[config.mk]
export PLATFORM = ihp-sg13g2
export DESIGN_NAME = writeback_arbiter
export DESIGN_NICKNAME = d
export VERILOG_FILES = /design/src/rtl/core_pkg.sv /design/src/rtl/writeback_arbiter_slot.sv /design/src/rtl/writeback_arbiter.sv
export SDC_FILE = /design/constraint.sdc
export NUM_CORES = 1
export LEC_CHECK = 0
export BUFFER_PORTS_ARGS = -buffer_cell sg13g2_buf_2
export CAP_MARGIN = 20
export CORE_MARGIN = 18
export CORE_UTILIZATION = 55
export CTS_CLUSTER_SIZE = 5
export DETAILED_ROUTE_END_ITERATION = 6
export PLACE_DENSITY = 0.82
export SLEW_MARGIN = 10
export SYNTH_ARGS = -nofsm -noshare
export SYNTH_HDL_FRONTEND = slang
export SYNTH_HIERARCHICAL = 1
export SYNTH_SLANG_ARGS = --single-unit
[constraint.sdc]
create_clock -name i_Clock -period 1.7 [get_ports i_Clock]
set_clock_uncertainty 0.1 [all_clocks]
set_input_delay 0.255 -clock i_Clock [delete_from_list [all_inputs] [get_ports i_Clock]]
set_output_delay 0.255 -clock i_Clock [all_outputs]
set_load 0.02 [all_outputs]
[src/rtl/core_pkg.sv]
// Shared core types for the register writeback path.
// Latency: n/a (types and constants only).
// Backpressure: n/a.
package core_pkg;

  localparam int CORE_XLEN = 32;
  localparam int REG_IDX_W = 5;

  typedef logic [REG_IDX_W-1:0] reg_index_t;
  typedef logic [CORE_XLEN-1:0] word_t;

  typedef enum logic {
    WB_ALU  = 1'b0,
    WB_LOAD = 1'b1
  } wb_source_e;

  // x0 is hardwired; writes to it are consumed but never strobed.
  localparam reg_index_t REG_ZERO = '0;

endpackage

[src/rtl/writeback_arbiter_slot.sv]
// wb_slot: one-entry holding buffer between a result source and the arbiter.
// Latency: entry visible (empty=0) the cycle after the accepting edge.
// Backpressure: in_rdy = empty OR granted this cycle; a full, ungranted slot stalls the source.
// Ports: clk/rst; in_vld/in_rdy/in_dest/in_dat from the source;
//        grant from the arbiter; empty/dest/dat describe the held entry.
module wb_slot
  import core_pkg::*;
#(
  parameter int W = 32
) (
  input  logic             clk,
  input  logic             rst,
  input  logic             in_vld,
  output logic             in_rdy,
  input  logic [REG_IDX_W-1:0] in_dest,
  input  logic [W-1:0]     in_dat,
  input  logic             grant,
  output logic             empty,
  output logic [REG_IDX_W-1:0] dest,
  output logic [W-1:0]     dat
);

  logic       full_q, full_d;
  reg_index_t dest_q, dest_d;
  logic [W-1:0] dat_q, dat_d;

  // Refill in the same cycle the held entry leaves, so a source can
  // sustain one result per cycle while it keeps winning.
  assign in_rdy = !full_q || grant;

  always_comb begin
    full_d = full_q;
    dest_d = dest_q;
    dat_d  = dat_q;
    if (grant) begin
      full_d = 1'b0;
    end
    if (in_vld && in_rdy) begin
      full_d = 1'b1;
      dest_d = in_dest;
      dat_d  = in_dat;
    end
  end

  always_ff @(posedge clk or posedge rst) begin
    if (rst) begin
      full_q <= 1'b0;
      dest_q <= '0;
      dat_q  <= '0;
    end else begin
      full_q <= full_d;
      dest_q <= dest_d;
      dat_q  <= dat_d;
    end
  end

  assign empty = !full_q;
  assign dest  = dest_q;
  assign dat   = dat_q;

endmodule

[src/rtl/writeback_arbiter.sv]
// Merges ALU and load results into the single register-file write port.
// Latency: accepted at edge E -> write strobe in the cycle after E+1; loser of a tie waits one more cycle.
// Backpressure: per-source valid/ready via a one-entry slot; ready drops only while the slot is full and not granted.
// Ports: i_Clock/i_Reset; ALU and load valid/ready/dest/data inputs;
//        o_WriteEnable/o_RegDest/o_DataOut register-file port; o_PendingMask for decode hazard stalls.
module writeback_arbiter
  import core_pkg::*;
#(
  parameter int XLEN     = 32,
  parameter int NUM_REGS = 32
) (
  input  logic                 i_Clock,
  input  logic                 i_Reset,
  input  logic                 i_AluValid,
  output logic                 o_AluReady,
  input  logic [REG_IDX_W-1:0] i_AluRegDest,
  input  logic [XLEN-1:0]      i_AluData,
  input  logic                 i_LoadValid,
  output logic                 o_LoadReady,
  input  logic [REG_IDX_W-1:0] i_LoadRegDest,
  input  logic [XLEN-1:0]      i_LoadData,
  output logic                 o_WriteEnable,
  output logic [REG_IDX_W-1:0] o_RegDest,
  output logic [XLEN-1:0]      o_DataOut,
  output logic [NUM_REGS-1:0]  o_PendingMask
);

  logic            alu_empty, load_empty;
  logic            alu_grant, load_grant;
  reg_index_t      alu_dest, load_dest;
  logic [XLEN-1:0] alu_dat, load_dat;

  wb_source_e      last_grant_q, last_grant_d;
  logic            we_q, we_d;
  reg_index_t      reg_dest_q, reg_dest_d;
  logic [XLEN-1:0] data_q, data_d;

  wb_slot #(.W(XLEN)) u_alu_slot (
    .clk     (i_Clock),
    .rst     (i_Reset),
    .in_vld  (i_AluValid),
    .in_rdy  (o_AluReady),
    .in_dest (i_AluRegDest),
    .in_dat  (i_AluData),
    .grant   (alu_grant),
    .empty   (alu_empty),
    .dest    (alu_dest),
    .dat     (alu_dat)
  );

  wb_slot #(.W(XLEN)) u_load_slot (
    .clk     (i_Clock),
    .rst     (i_Reset),
    .in_vld  (i_LoadValid),
    .in_rdy  (o_LoadReady),
    .in_dest (i_LoadRegDest),
    .in_dat  (i_LoadData),
    .grant   (load_grant),
    .empty   (load_empty),
    .dest    (load_dest),
    .dat     (load_dat)
  );

  // Round-robin over occupied slots; on a tie the source not granted last wins.
  always_comb begin
    alu_grant  = 1'b0;
    load_grant = 1'b0;
    if (!alu_empty && !load_empty) begin
      if (last_grant_q == WB_LOAD) alu_grant  = 1'b1;
      else                         load_grant = 1'b1;
    end else if (!alu_empty) begin
      alu_grant = 1'b1;
    end else if (!load_empty) begin
      load_grant = 1'b1;
    end
  end

  // Output register: dest/data hold when idle; x0 entries consume a grant but never strobe.
  always_comb begin
    last_grant_d = last_grant_q;
    we_d         = 1'b0;
    reg_dest_d   = reg_dest_q;
    data_d       = data_q;
    if (alu_grant) begin
      last_grant_d = WB_ALU;
      reg_dest_d   = alu_dest;
      data_d       = alu_dat;
      we_d         = (alu_dest != REG_ZERO);
    end else if (load_grant) begin
      last_grant_d = WB_LOAD;
      reg_dest_d   = load_dest;
      data_d       = load_dat;
      we_d         = (load_dest != REG_ZERO);
    end
  end

  always_ff @(posedge i_Clock or posedge i_Reset) begin
    if (i_Reset) begin
      last_grant_q <= WB_LOAD;
      we_q         <= 1'b0;
      reg_dest_q   <= '0;
      data_q       <= '0;
    end else begin
      last_grant_q <= last_grant_d;
      we_q         <= we_d;
      reg_dest_q   <= reg_dest_d;
      data_q       <= data_d;
    end
  end

  // Pending mask from registered state only, so decode sees no combinational path from the sources.
  always_comb begin
    o_PendingMask = '0;
    for (int r = 1; r < NUM_REGS; r++) begin
      o_PendingMask[r] = (!alu_empty  && (alu_dest   == REG_IDX_W'(r))) ||
                         (!load_empty && (load_dest  == REG_IDX_W'(r))) ||
                         (we_q        && (reg_dest_q == REG_IDX_W'(r)));
    end
  end

  assign o_WriteEnable = we_q;
  assign o_RegDest     = reg_dest_q;
  assign o_DataOut     = data_q;

endmodule

==> impl_metrics.env, run 1 <==
export IMPL_fin_crit_ps=1620
export IMPL_postRouteWirelength_um=30800
export IMPL_antenna_found_initial=0
export IMPL_hp_start="i_LoadData[12]"
export IMPL_grt_pass1_wl_um=45600
export IMPL_ctsHtreeMaxLevel=5
export IMPL_p_seq_frac=0.418
export IMPL_min_to="u_load_slot/dat[12]"
export IMPL_synth_area_sq_um=11400
export IMPL_worstPathArrival_ps=1270
export IMPL_crit_required_ps=1340
export IMPL_ant_nets=0
export IMPL_wl_per_cell_um=33.6
export IMPL_tightest_slew_ps=331
export IMPL_netlist_instances=616
export IMPL_drv_fanout=1
export IMPL_synth_top_area_cell="dfrbpq_1"
export IMPL_p_per_area_nw_per_um2=983
export IMPL_clockBufferDepth=3
export IMPL_drtIter0Drc=569
export IMPL_io_buffers=148
export IMPL_path_clk_slew_ps=20
export IMPL_well_tap_count=0
export IMPL_cts_buffers=49
export IMPL_synth_top_area_frac=0.496
export IMPL_via_per_inst=6.78
export IMPL_synthToLayoutAreaGrowth_pct=34.6
export IMPL_holdWs_ps=18.9
export IMPL_clock_sinks=115
export IMPL_grt_pass1_vias=6011
export IMPL_start_util=0.568
export IMPL_power_total_mw=15.0
export IMPL_num_rows=37
export IMPL_worst_path_buf_inv=4
export IMPL_grt_start_max_net_pins=17
export IMPL_path_cells="inv_4 > buf_4 > nor2_2 > buf_8 > nand3_1 > nand3_1 > buf_2"
export IMPL_die_width_um=180
export IMPL_ys_top_cells_by_area="dfrbpq_1 (50%), mux2_1 (9.6%), nand3_1 (8.5%)"
export IMPL_drt_drc_violations_left=0
export IMPL_slew_headroom=0.868
export IMPL_clock_latency_ps=370
export IMPL_path_max_fanout=8
export IMPL_setup_tns_ps=0
export IMPL_leakagePower_nw=467
export IMPL_syn_area_per_cell_sq_um=18.5
export IMPL_ir_worst_vdd_mv=29.6
export IMPL_worst_setup_path_end_kind="output port"
export IMPL_yosysMostFrequentCell="dfrbpq_1"
export IMPL_p_clk_frac=0.261
export IMPL_track_usage=0.126
export IMPL_yosysWarnings=5
export IMPL_drv_cap=0
export IMPL_slowest_delay_ps=220
export IMPL_dp_hpwl_um=19500
export IMPL_seq_area_frac_synth=0.496
export IMPL_drive_above_1_share=0.284
export IMPL_r2r_slack_ps=160
export IMPL_min_path_cells=2
export IMPL_drv_slew=0
export IMPL_worst_setup_path_type="reg -> out"
export IMPL_nets=984
export IMPL_r2r_start="u_alu_slot/full_q"
export IMPL_num_vias=6218
export IMPL_synthTopCellsByCount="dfrbpq_1 (115), nand3_1 (107), mux2_1 (60), nor2b_1 (47), inv_1 (43)"
export IMPL_overflow=0
export IMPL_hold_path_class="in -> reg"
export IMPL_ys_flop_type="dfrbpq_1"
export IMPL_die_h_um=180
export IMPL_p_int_mw=10.5
export IMPL_tritoncts="built"
export IMPL_fmax_ghz=0.616
export IMPL_setup_viol_count_final=0
export IMPL_p_sw_frac=0.305
export IMPL_ys_types=29
export IMPL_cp_start_kind="register"
export IMPL_crit_family="buffers and inverters"
export IMPL_syn_nets=694
export IMPL_hold_viol=0
export IMPL_dr_pass1_iters=4
export IMPL_violations="max-fanout violations"
export IMPL_regToRegEndpoint="o_DataOut[0]"
export IMPL_pwr_share_comb=0.320
export IMPL_r2r_worst_path_cells=7
export IMPL_status="complete, but fails checks"
export IMPL_gp_congestion=0.550
export IMPL_clockRootBuffer="buf_8"
export IMPL_final_fill_count=695
export IMPL_io_pins=150
export IMPL_fin_crit_sh=0.954
export IMPL_crit_top_cell="nand3_1"
export IMPL_slowest_stage="dfrbpq_1"
export IMPL_ys_ff_latch=115
export IMPL_p_sw_mw=4.58
export IMPL_diodes=0
export IMPL_die_area_sq_um=32300
export IMPL_core_sq_um=20000
## layer usage
metal,up-vias,global-route usage,wire length [um]
Metal1,2867,-,-
Metal4,12,0.00517,2260
Metal2,2968,0.347,16300
Metal3,371,0.173,12200
Metal5,-,0,47
## what timing repair did
item / 4_1_cts / 5_1_grt
setup endpoints to repair: 31 / 31
resized for setup: 12 / 27
hold buffers: 71 / 3
setup buffers: 1 / 8
pin swaps: 2 / 1
hold endpoints to repair: 71 / 3
## power groups by stage
stage,registers [mW],logic (mW),clock network [mW]
3_3_place_gp,6.16,4.09,0
3_5_place_dp,6.20,4.27,0
4_1_cts,6.21,4.48,3.90
6_report,6.29,4.82,3.93
2_1_floorplan,6.16,3.26,0
5_1_grt,6.40,5.16,4.07
## how the worst max path moves through the flow
stage / slack, ps / to / start / cells after the start
2_1_floorplan: 360 / u_alu_slot/dest[4] / u_alu_slot/full_q / 10
3_3_place_gp: 310 / o_DataOut[6] / u_alu_slot/full_q / 7
3_5_place_dp: 230 / o_DataOut[6] / u_alu_slot/full_q / 7
4_1_cts: 3 / o_PendingMask[30] / u_load_slot/full_q / 7
5_1_grt: -20 / o_PendingMask[24] / o_RegDest[1] / 4
6_report: 80 / o_PendingMask[15] / u_load_slot/full_q / 7
## registers in the layout (all words and copies together) (netlist names)
register / flops
last_grant_q: 1
u_load_slot/full_q: 1
u_load_slot/dat: 32
u_alu_slot/dest: 5
u_load_slot/dest: 5
u_alu_slot/dat: 32
o_DataOut: 32
o_WriteEnable: 1
o_RegDest: 5
u_alu_slot/full_q: 1
## stage by stage
step | instance area [sq um] | setup slack (ps) | instances | util
2_1_floorplan | 11400 | 358 | 616 | -
3_3_place_gp | 12300 | 309 | 772 | 0.615
3_5_place_dp | 12300 | 229 | 772 | 0.615
4_1_cts | 15100 | 3.03 | 906 | 0.754
5_1_grt | 15300 | -16.1 | 917 | 0.765
6_report | 15300 | 77.9 | 917 | 0.765
## cells by family after synthesis
| group | Yosys count | synth area share |
|---|---|---|
| other | 1 | 0.000639 |
| AO/OA/AOI/OAI | 80 | 0.0828 |
| AND/OR/NAND/NOR | 235 | 0.192 |
| flip-flops | 115 | 0.496 |
| multiplexers | 74 | 0.120 |
| buffers and inverters | 111 | 0.108 |
## worst register-to-register path: cells and delay by family (launching register included)
kind / cells / stage delay [ps]
buffers and inverters: 5 / 860
AOI/OAI and AO/OA: 2 / 250
DFF: 1 / 190
## final cells by class
cell class                 count  area (sq um)  area share
clock buffer                  49          1500      0.0983
sequential                   115          5640       0.368
timing repair buffer         307          3290       0.215
clock inverter                13          70.8     0.00463
inverter                      43           241      0.0158
multi-input combinational    389          4550       0.297
tie                            1          7.26    0.000474
## layout by cell type (no fill, tap or decap), drive strengths merged
cell type | synthesis | routed
buf | 68 | 282
nand4 | 4 | 4
nand3 | 107 | 107
tielo | 1 | 1
mux2 | 74 | 74
o21ai | 4 | 4
nand3b | 1 | 1
dfrbpq | 115 | 115
nand2 | 9 | 9
and4 | 1 | 1
nor4 | 2 | 2
dlygate4sd3 | 0 | 74
nor2 | 12 | 12
a21oi | 34 | 34
inv | 43 | 56
nor3 | 38 | 38
a21o | 1 | 1
nor2b | 47 | 47
and2 | 6 | 6
a221oi | 38 | 38
nand2b | 8 | 8
a22oi | 3 | 3
(Power assumes the default switching activity.)
==> inputs of run 2 (changes only) <==
Settings changed: RECOVER_POWER set to 100.
==> impl_metrics.env, run 2 (synthesized netlist as in run 1, its figures left out) <==
export IMPL_status="complete, but fails checks"
export IMPL_violations="max-fanout violations"
export IMPL_diodes=0
export IMPL_worst_setup_path_end_kind="output port"
export IMPL_dp_worst_setup_slack_ps=229
export IMPL_tightest_slew_ps=342
export IMPL_path_cells="inv_4 > buf_4 > nor2_2 > buf_8 > nand3_1 > nand3_1 > buf_1"
export IMPL_dr_pass1_iters=4
export IMPL_start_util=0.568
export IMPL_grt_use_metal4=0.00517
export IMPL_num_vias=6191
export IMPL_wl_per_cell_um=33.5
export IMPL_grt_start_max_net_pins=17
export IMPL_die_width_um=180
export IMPL_min_path_cells=2
export IMPL_clockBufferDepth=3
export IMPL_io_pins=150
export IMPL_hold_path_class="in -> reg"
export IMPL_clock_sinks=115
export IMPL_tritoncts="built"
export IMPL_cp_start_kind="register"
export IMPL_fin_crit_ps=1640
export IMPL_cts_buffers=49
export IMPL_layout_common_cells="buf_1 (120), dfrbpq_1 (114), nand3_1 (107)"
export IMPL_worst_setup_path_type="reg -> out"
export IMPL_ir_worst_vdd_mv=25.8
export IMPL_dp_hpwl_um=19500
export IMPL_p_per_area_nw_per_um2=983
export IMPL_clock_latency_ps=360
export IMPL_drive_above_1_share=0.221
export IMPL_num_rows=37
export IMPL_utilization=0.758
export IMPL_layout_commonest_cell="buf_1"
export IMPL_crit_top_cell="nand3_1"
export IMPL_ant_nets=0
export IMPL_metal2_usage=0.347
export IMPL_drtIter0Drc=589
export IMPL_hold_viol=0
export IMPL_antenna_found_initial=0
export IMPL_fin_crit_sh=0.966
export IMPL_io_buffers=148
export IMPL_drt_drc_violations_left=0
export IMPL_grt_pass1_wl_um=45600
export IMPL_die_h_um=180
export IMPL_crit_required_ps=1340
export IMPL_drv_fanout=1
export IMPL_path_clk_slew_ps=20
export IMPL_nets=984
export IMPL_well_tap_count=0
export IMPL_use_metal3=0.173
export IMPL_worstPathArrival_ps=1290
export IMPL_ctsHtreeMaxLevel=5
export IMPL_die_area_sq_um=32300
export IMPL_grt_pass1_vias=6011
export IMPL_setup_viol_count_final=0
export IMPL_drv_cap=0
export IMPL_drv_slew=0
export IMPL_track_usage=0.126
export IMPL_leakagePower_nw=466
export IMPL_gp_congestion=0.550
export IMPL_slowest_stage="dfrbpq_1"
export IMPL_path_max_fanout=8
export IMPL_via_per_inst=6.75
export IMPL_slowest_delay_ps=210
export IMPL_fmax_ghz=0.609
export IMPL_overflow=0
export IMPL_slew_headroom=0.864
export IMPL_top_usage_layer="Metal2"
export IMPL_core_sq_um=20000
export IMPL_clockRootBuffer="buf_8"
export IMPL_synthToLayoutAreaGrowth_pct=33.4
export IMPL_post_route_worst_setup_slack_ps=58.4
export IMPL_r2r_worst_path_cells=7
export IMPL_postRouteWirelength_um=30800
[run 2: changes by cell type in the layout (fill, tap and decap cells not counted), moves of 2 or more]
cell / previous run / this run
nand2b_2: 2 / 0
nor2_2: 8 / 6
nand2b_1: 6 / 8
nor2_1: 4 / 6
buf_1: 68 / 120
buf_2: 156 / 106
[run 2: layer usage]
metal | routed length [um] | vias to the layer above
Metal3 | 12200 | 343
Metal5 | 51 | -
Metal4 | 2160 | 6
Metal2 | 16400 | 2979
Metal1 | - | 2863
[run 2: area by class of cell]
type | instances | area [sq um]
tie cells | 1 | 7.26
clock inverters | 13 | 70.8
fillers | 729 | 4840
flip-flops and latches | 115 | 5640
repair buffers | 307 | 3180
multi-input cells | 389 | 4530
inverters | 43 | 241
clock buffers | 49 | 1500
[run 2: repair_timing]
item | 4_1_cts | 5_1_grt
setup endpoints to repair | 31 | 31
endpoints found under the hold margin | 71 | 3
pin swaps | 2 | 1
setup buffers | 1 | 8
hold buffers | 71 | 3
gates resized for setup | 12 | 27
[run 2: final timing paths]
path	startpoint	endpoint	slack (ps)
worst max register to register	last_grant_q	u_alu_slot/dest[2]	120
min in group asynchronous	i_Reset	o_DataOut[7]	100
worst max-delay path	u_load_slot/full_q	o_PendingMask[15]	60
max in group asynchronous	i_Reset	u_alu_slot/dest[3]	620
worst min-delay path	i_LoadData[12]	u_load_slot/dat[12]	20
worst min register to register	u_load_slot/dat[5]	o_DataOut[5]	210
[run 2: where the power goes]
part           switching [mW]  total [mW]  internal, mW
Sequential              0.780        6.28          5.50
Combinational            2.67        4.70          2.03
Clock                    1.13        3.93          2.81
Total                    4.57        14.9          10.3
[run 2: worst max-delay path, delay by kind of cell, from the launching register on]
| family | cells | cell delay (ps) |
|---|---|---|
| flip-flops | 1 | 210 |
| AND/OR/NAND/NOR | 3 | 280 |
| buffers and inverters | 4 | 420 |
[run 2: per-stage QoR]
stage,hold slack [ps],setup TNS (ps),instance area [sq um],cells,total power [mW]
global placement,191,0,12300,772,10.3
floorplan,179,0,11400,616,9.42
CTS,0.0440,0,15100,906,14.6
detailed placement,195,0,12300,772,10.5
finish,16.8,0,15200,917,14.9
global route,0.365,-55.5,15200,917,15.5
==> inputs of run 3 (changes only) <==
Clock period 1.7 ns to 1.6 ns, I/O delays scaled along.
==> impl_metrics.env, run 3 (synthesized netlist as in run 1, its figures left out) <==
export IMPL_leakagePower_nw=460
export IMPL_r2r_slack_ps=90
export IMPL_dp_hpwl_um=19800
export IMPL_utilization=0.777
export IMPL_gp_congestion=0.559
export IMPL_multi_input_area_sq_um=4540
export IMPL_clockBufferDepth=3
export IMPL_regToRegEndpoint="o_DataOut[15]"
export IMPL_postRouteWirelength_um=32600
export IMPL_wl_per_cell_um=34.9
export IMPL_antenna_found_initial=0
export IMPL_p_per_area_nw_per_um2=1050
export IMPL_slowest_stage="dfrbpq_2"
export IMPL_status="complete, but fails checks"
export IMPL_hold_path_class="in -> async"
export IMPL_clockRootBuffer="buf_8"
export IMPL_p_sw_frac=0.309
export IMPL_grt_start_max_net_pins=17
export IMPL_ff_latch_area_sq_um=5660
export IMPL_violations="max-fanout violations"
export IMPL_use_metal3=0.175
export IMPL_drive_above_1_share=0.302
export IMPL_num_rows=37
export IMPL_ir_worst_vdd_mv=42.6
export IMPL_fin_cells=935
export IMPL_via_per_inst=6.85
export IMPL_tritoncts="built"
export IMPL_overflow=0
export IMPL_path_max_fanout=8
export IMPL_r2r_start="u_alu_slot/full_q"
export IMPL_slew_headroom=0.892
export IMPL_drtIter0Drc=769
export IMPL_die_area_sq_um=32300
export IMPL_die_h_um=180
export IMPL_p_seq_frac=0.412
export IMPL_fin_crit_ps=1570
export IMPL_path_cells="inv_4 > buf_8 > nor2_2 > buf_2 > nand3_1 > nand3_1 > buf_2"
export IMPL_grt_use_metal4=0.0148
export IMPL_dp_cells=777
export IMPL_final_fill_count=672
export IMPL_slowest_delay_ps=200
export IMPL_tightest_slew_ps=272
export IMPL_crit_end="o_PendingMask[14]"
export IMPL_cp_startpoint="u_alu_slot/full_q"
export IMPL_drv_cap=0
export IMPL_layout_common_cells="buf_2 (164), nand3_1 (107), dfrbpq_1 (102)"
export IMPL_grt_pass1_wl_um=45700
export IMPL_drt_drc_violations_left=0
export IMPL_synthToLayoutAreaGrowth_pct=36.8
export IMPL_rsz0062_at_grt="true"
export IMPL_setup_viol_count_final=0
export IMPL_pwr_share_comb=0.331
export IMPL_top_usage_layer="Metal2"
export IMPL_start_util=0.568
export IMPL_cts_buffers=49
export IMPL_io_buffers=148
export IMPL_dr_pass1_iters=5
export IMPL_clock_sinks=115
export IMPL_fin_crit_sh=0.980
export IMPL_metal2_usage=0.341
export IMPL_p_sw_mw=5.04
export IMPL_num_vias=6405
export IMPL_worst_setup_path_end_kind="output port"
export IMPL_diodes=0
export IMPL_cp_start_kind="register"
export IMPL_ant_nets=0
export IMPL_layout_commonest_cell="buf_2"
export IMPL_hold_viol=0
export IMPL_track_usage=0.128
export IMPL_ctsHtreeMaxLevel=5
export IMPL_die_width_um=180
export IMPL_worstPathArrival_ps=1230
export IMPL_drv_fanout=1
export IMPL_p_int_mw=11.3
export IMPL_well_tap_count=0
export IMPL_clock_latency_ps=360
export IMPL_drv_slew=0
export IMPL_power_total_mw=16.3
export IMPL_core_sq_um=20000
export IMPL_p_clk_frac=0.257
export IMPL_io_pins=150
export IMPL_worst_setup_path_type="reg -> out"
export IMPL_grt_pass1_vias=6087
export IMPL_path_clk_slew_ps=20
export IMPL_nets=1002
export IMPL_r2r_worst_path_cells=8
export IMPL_crit_required_ps=1260
export IMPL_fmax_ghz=0.638
run 3: cell count changes in the layout (fill, tap and decap cells not counted), sizes merged:
cell / before / now
dlygate4sd3: 74 / 76
buf: 282 / 298
run 3: timing repair:
action	in CTS	in global routing
hold endpoints to repair	76	0
setup buffers	2	18
pin swaps	5	8
endpoints found under the setup margin	31	38
hold buffers	76	0
gates resized for setup	34	28
run 3: power by group through the flow:
stage | logic [mW] | registers, mW | clock network [mW]
floorplan | 3.47 | 6.55 | 0
global placement | 4.34 | 6.55 | 0
detailed placement | 4.56 | 6.59 | 0
CTS | 4.87 | 6.63 | 4.14
global route | 5.75 | 6.84 | 4.34
finish | 5.40 | 6.72 | 4.20
run 3: final cells by class:
cell class / instances / area share
Multi-Input combinational cell: 389 / 0.292
Clock inverter: 13 / 0.00455
Inverter: 43 / 0.0162
Tie cell: 1 / 0.000467
Sequential cell: 115 / 0.364
Clock buffer: 49 / 0.0967
Timing Repair Buffer: 325 / 0.226
run 3: per-layer routing:
layer   wire (um)  share of wire
Metal2      16900           0.52
Metal5         80         0.0025
Metal4       2920          0.090
Metal3      12800           0.39
run 3: worst min-delay path by stage:
stage / from / end
6_report: i_Reset / u_alu_slot/dat[9]
5_1_grt: i_Reset / u_alu_slot/dat[9]
4_1_cts: i_Reset / u_alu_slot/dat[9]
3_5_place_dp: u_load_slot/dat[3] / o_DataOut[3]
3_3_place_gp: u_load_slot/dat[20] / o_DataOut[20]
2_1_floorplan: u_load_slot/dat[26] / o_DataOut[26]
run 3: through the flow:
step / area, sq um / setup WS [ps] / TNS, ps / hold WS, ps
detailed placement: 12300 / 75.6 / 0 / 196
finish: 15500 / 32.1 / 0 / 137
global route: 15500 / -63.6 / -626 / 123
floorplan: 11400 / 258 / 0 / 179
global placement: 12300 / 215 / 0 / 195
CTS: 15300 / 1.53 / 0 / 74.9
run 3: worst max-delay path: cells and delay by family (launching register included):
family	cells	cell delay, ps
AND/OR/NAND/NOR	3	300
buffers and inverters	4	370
flip-flops	1	200
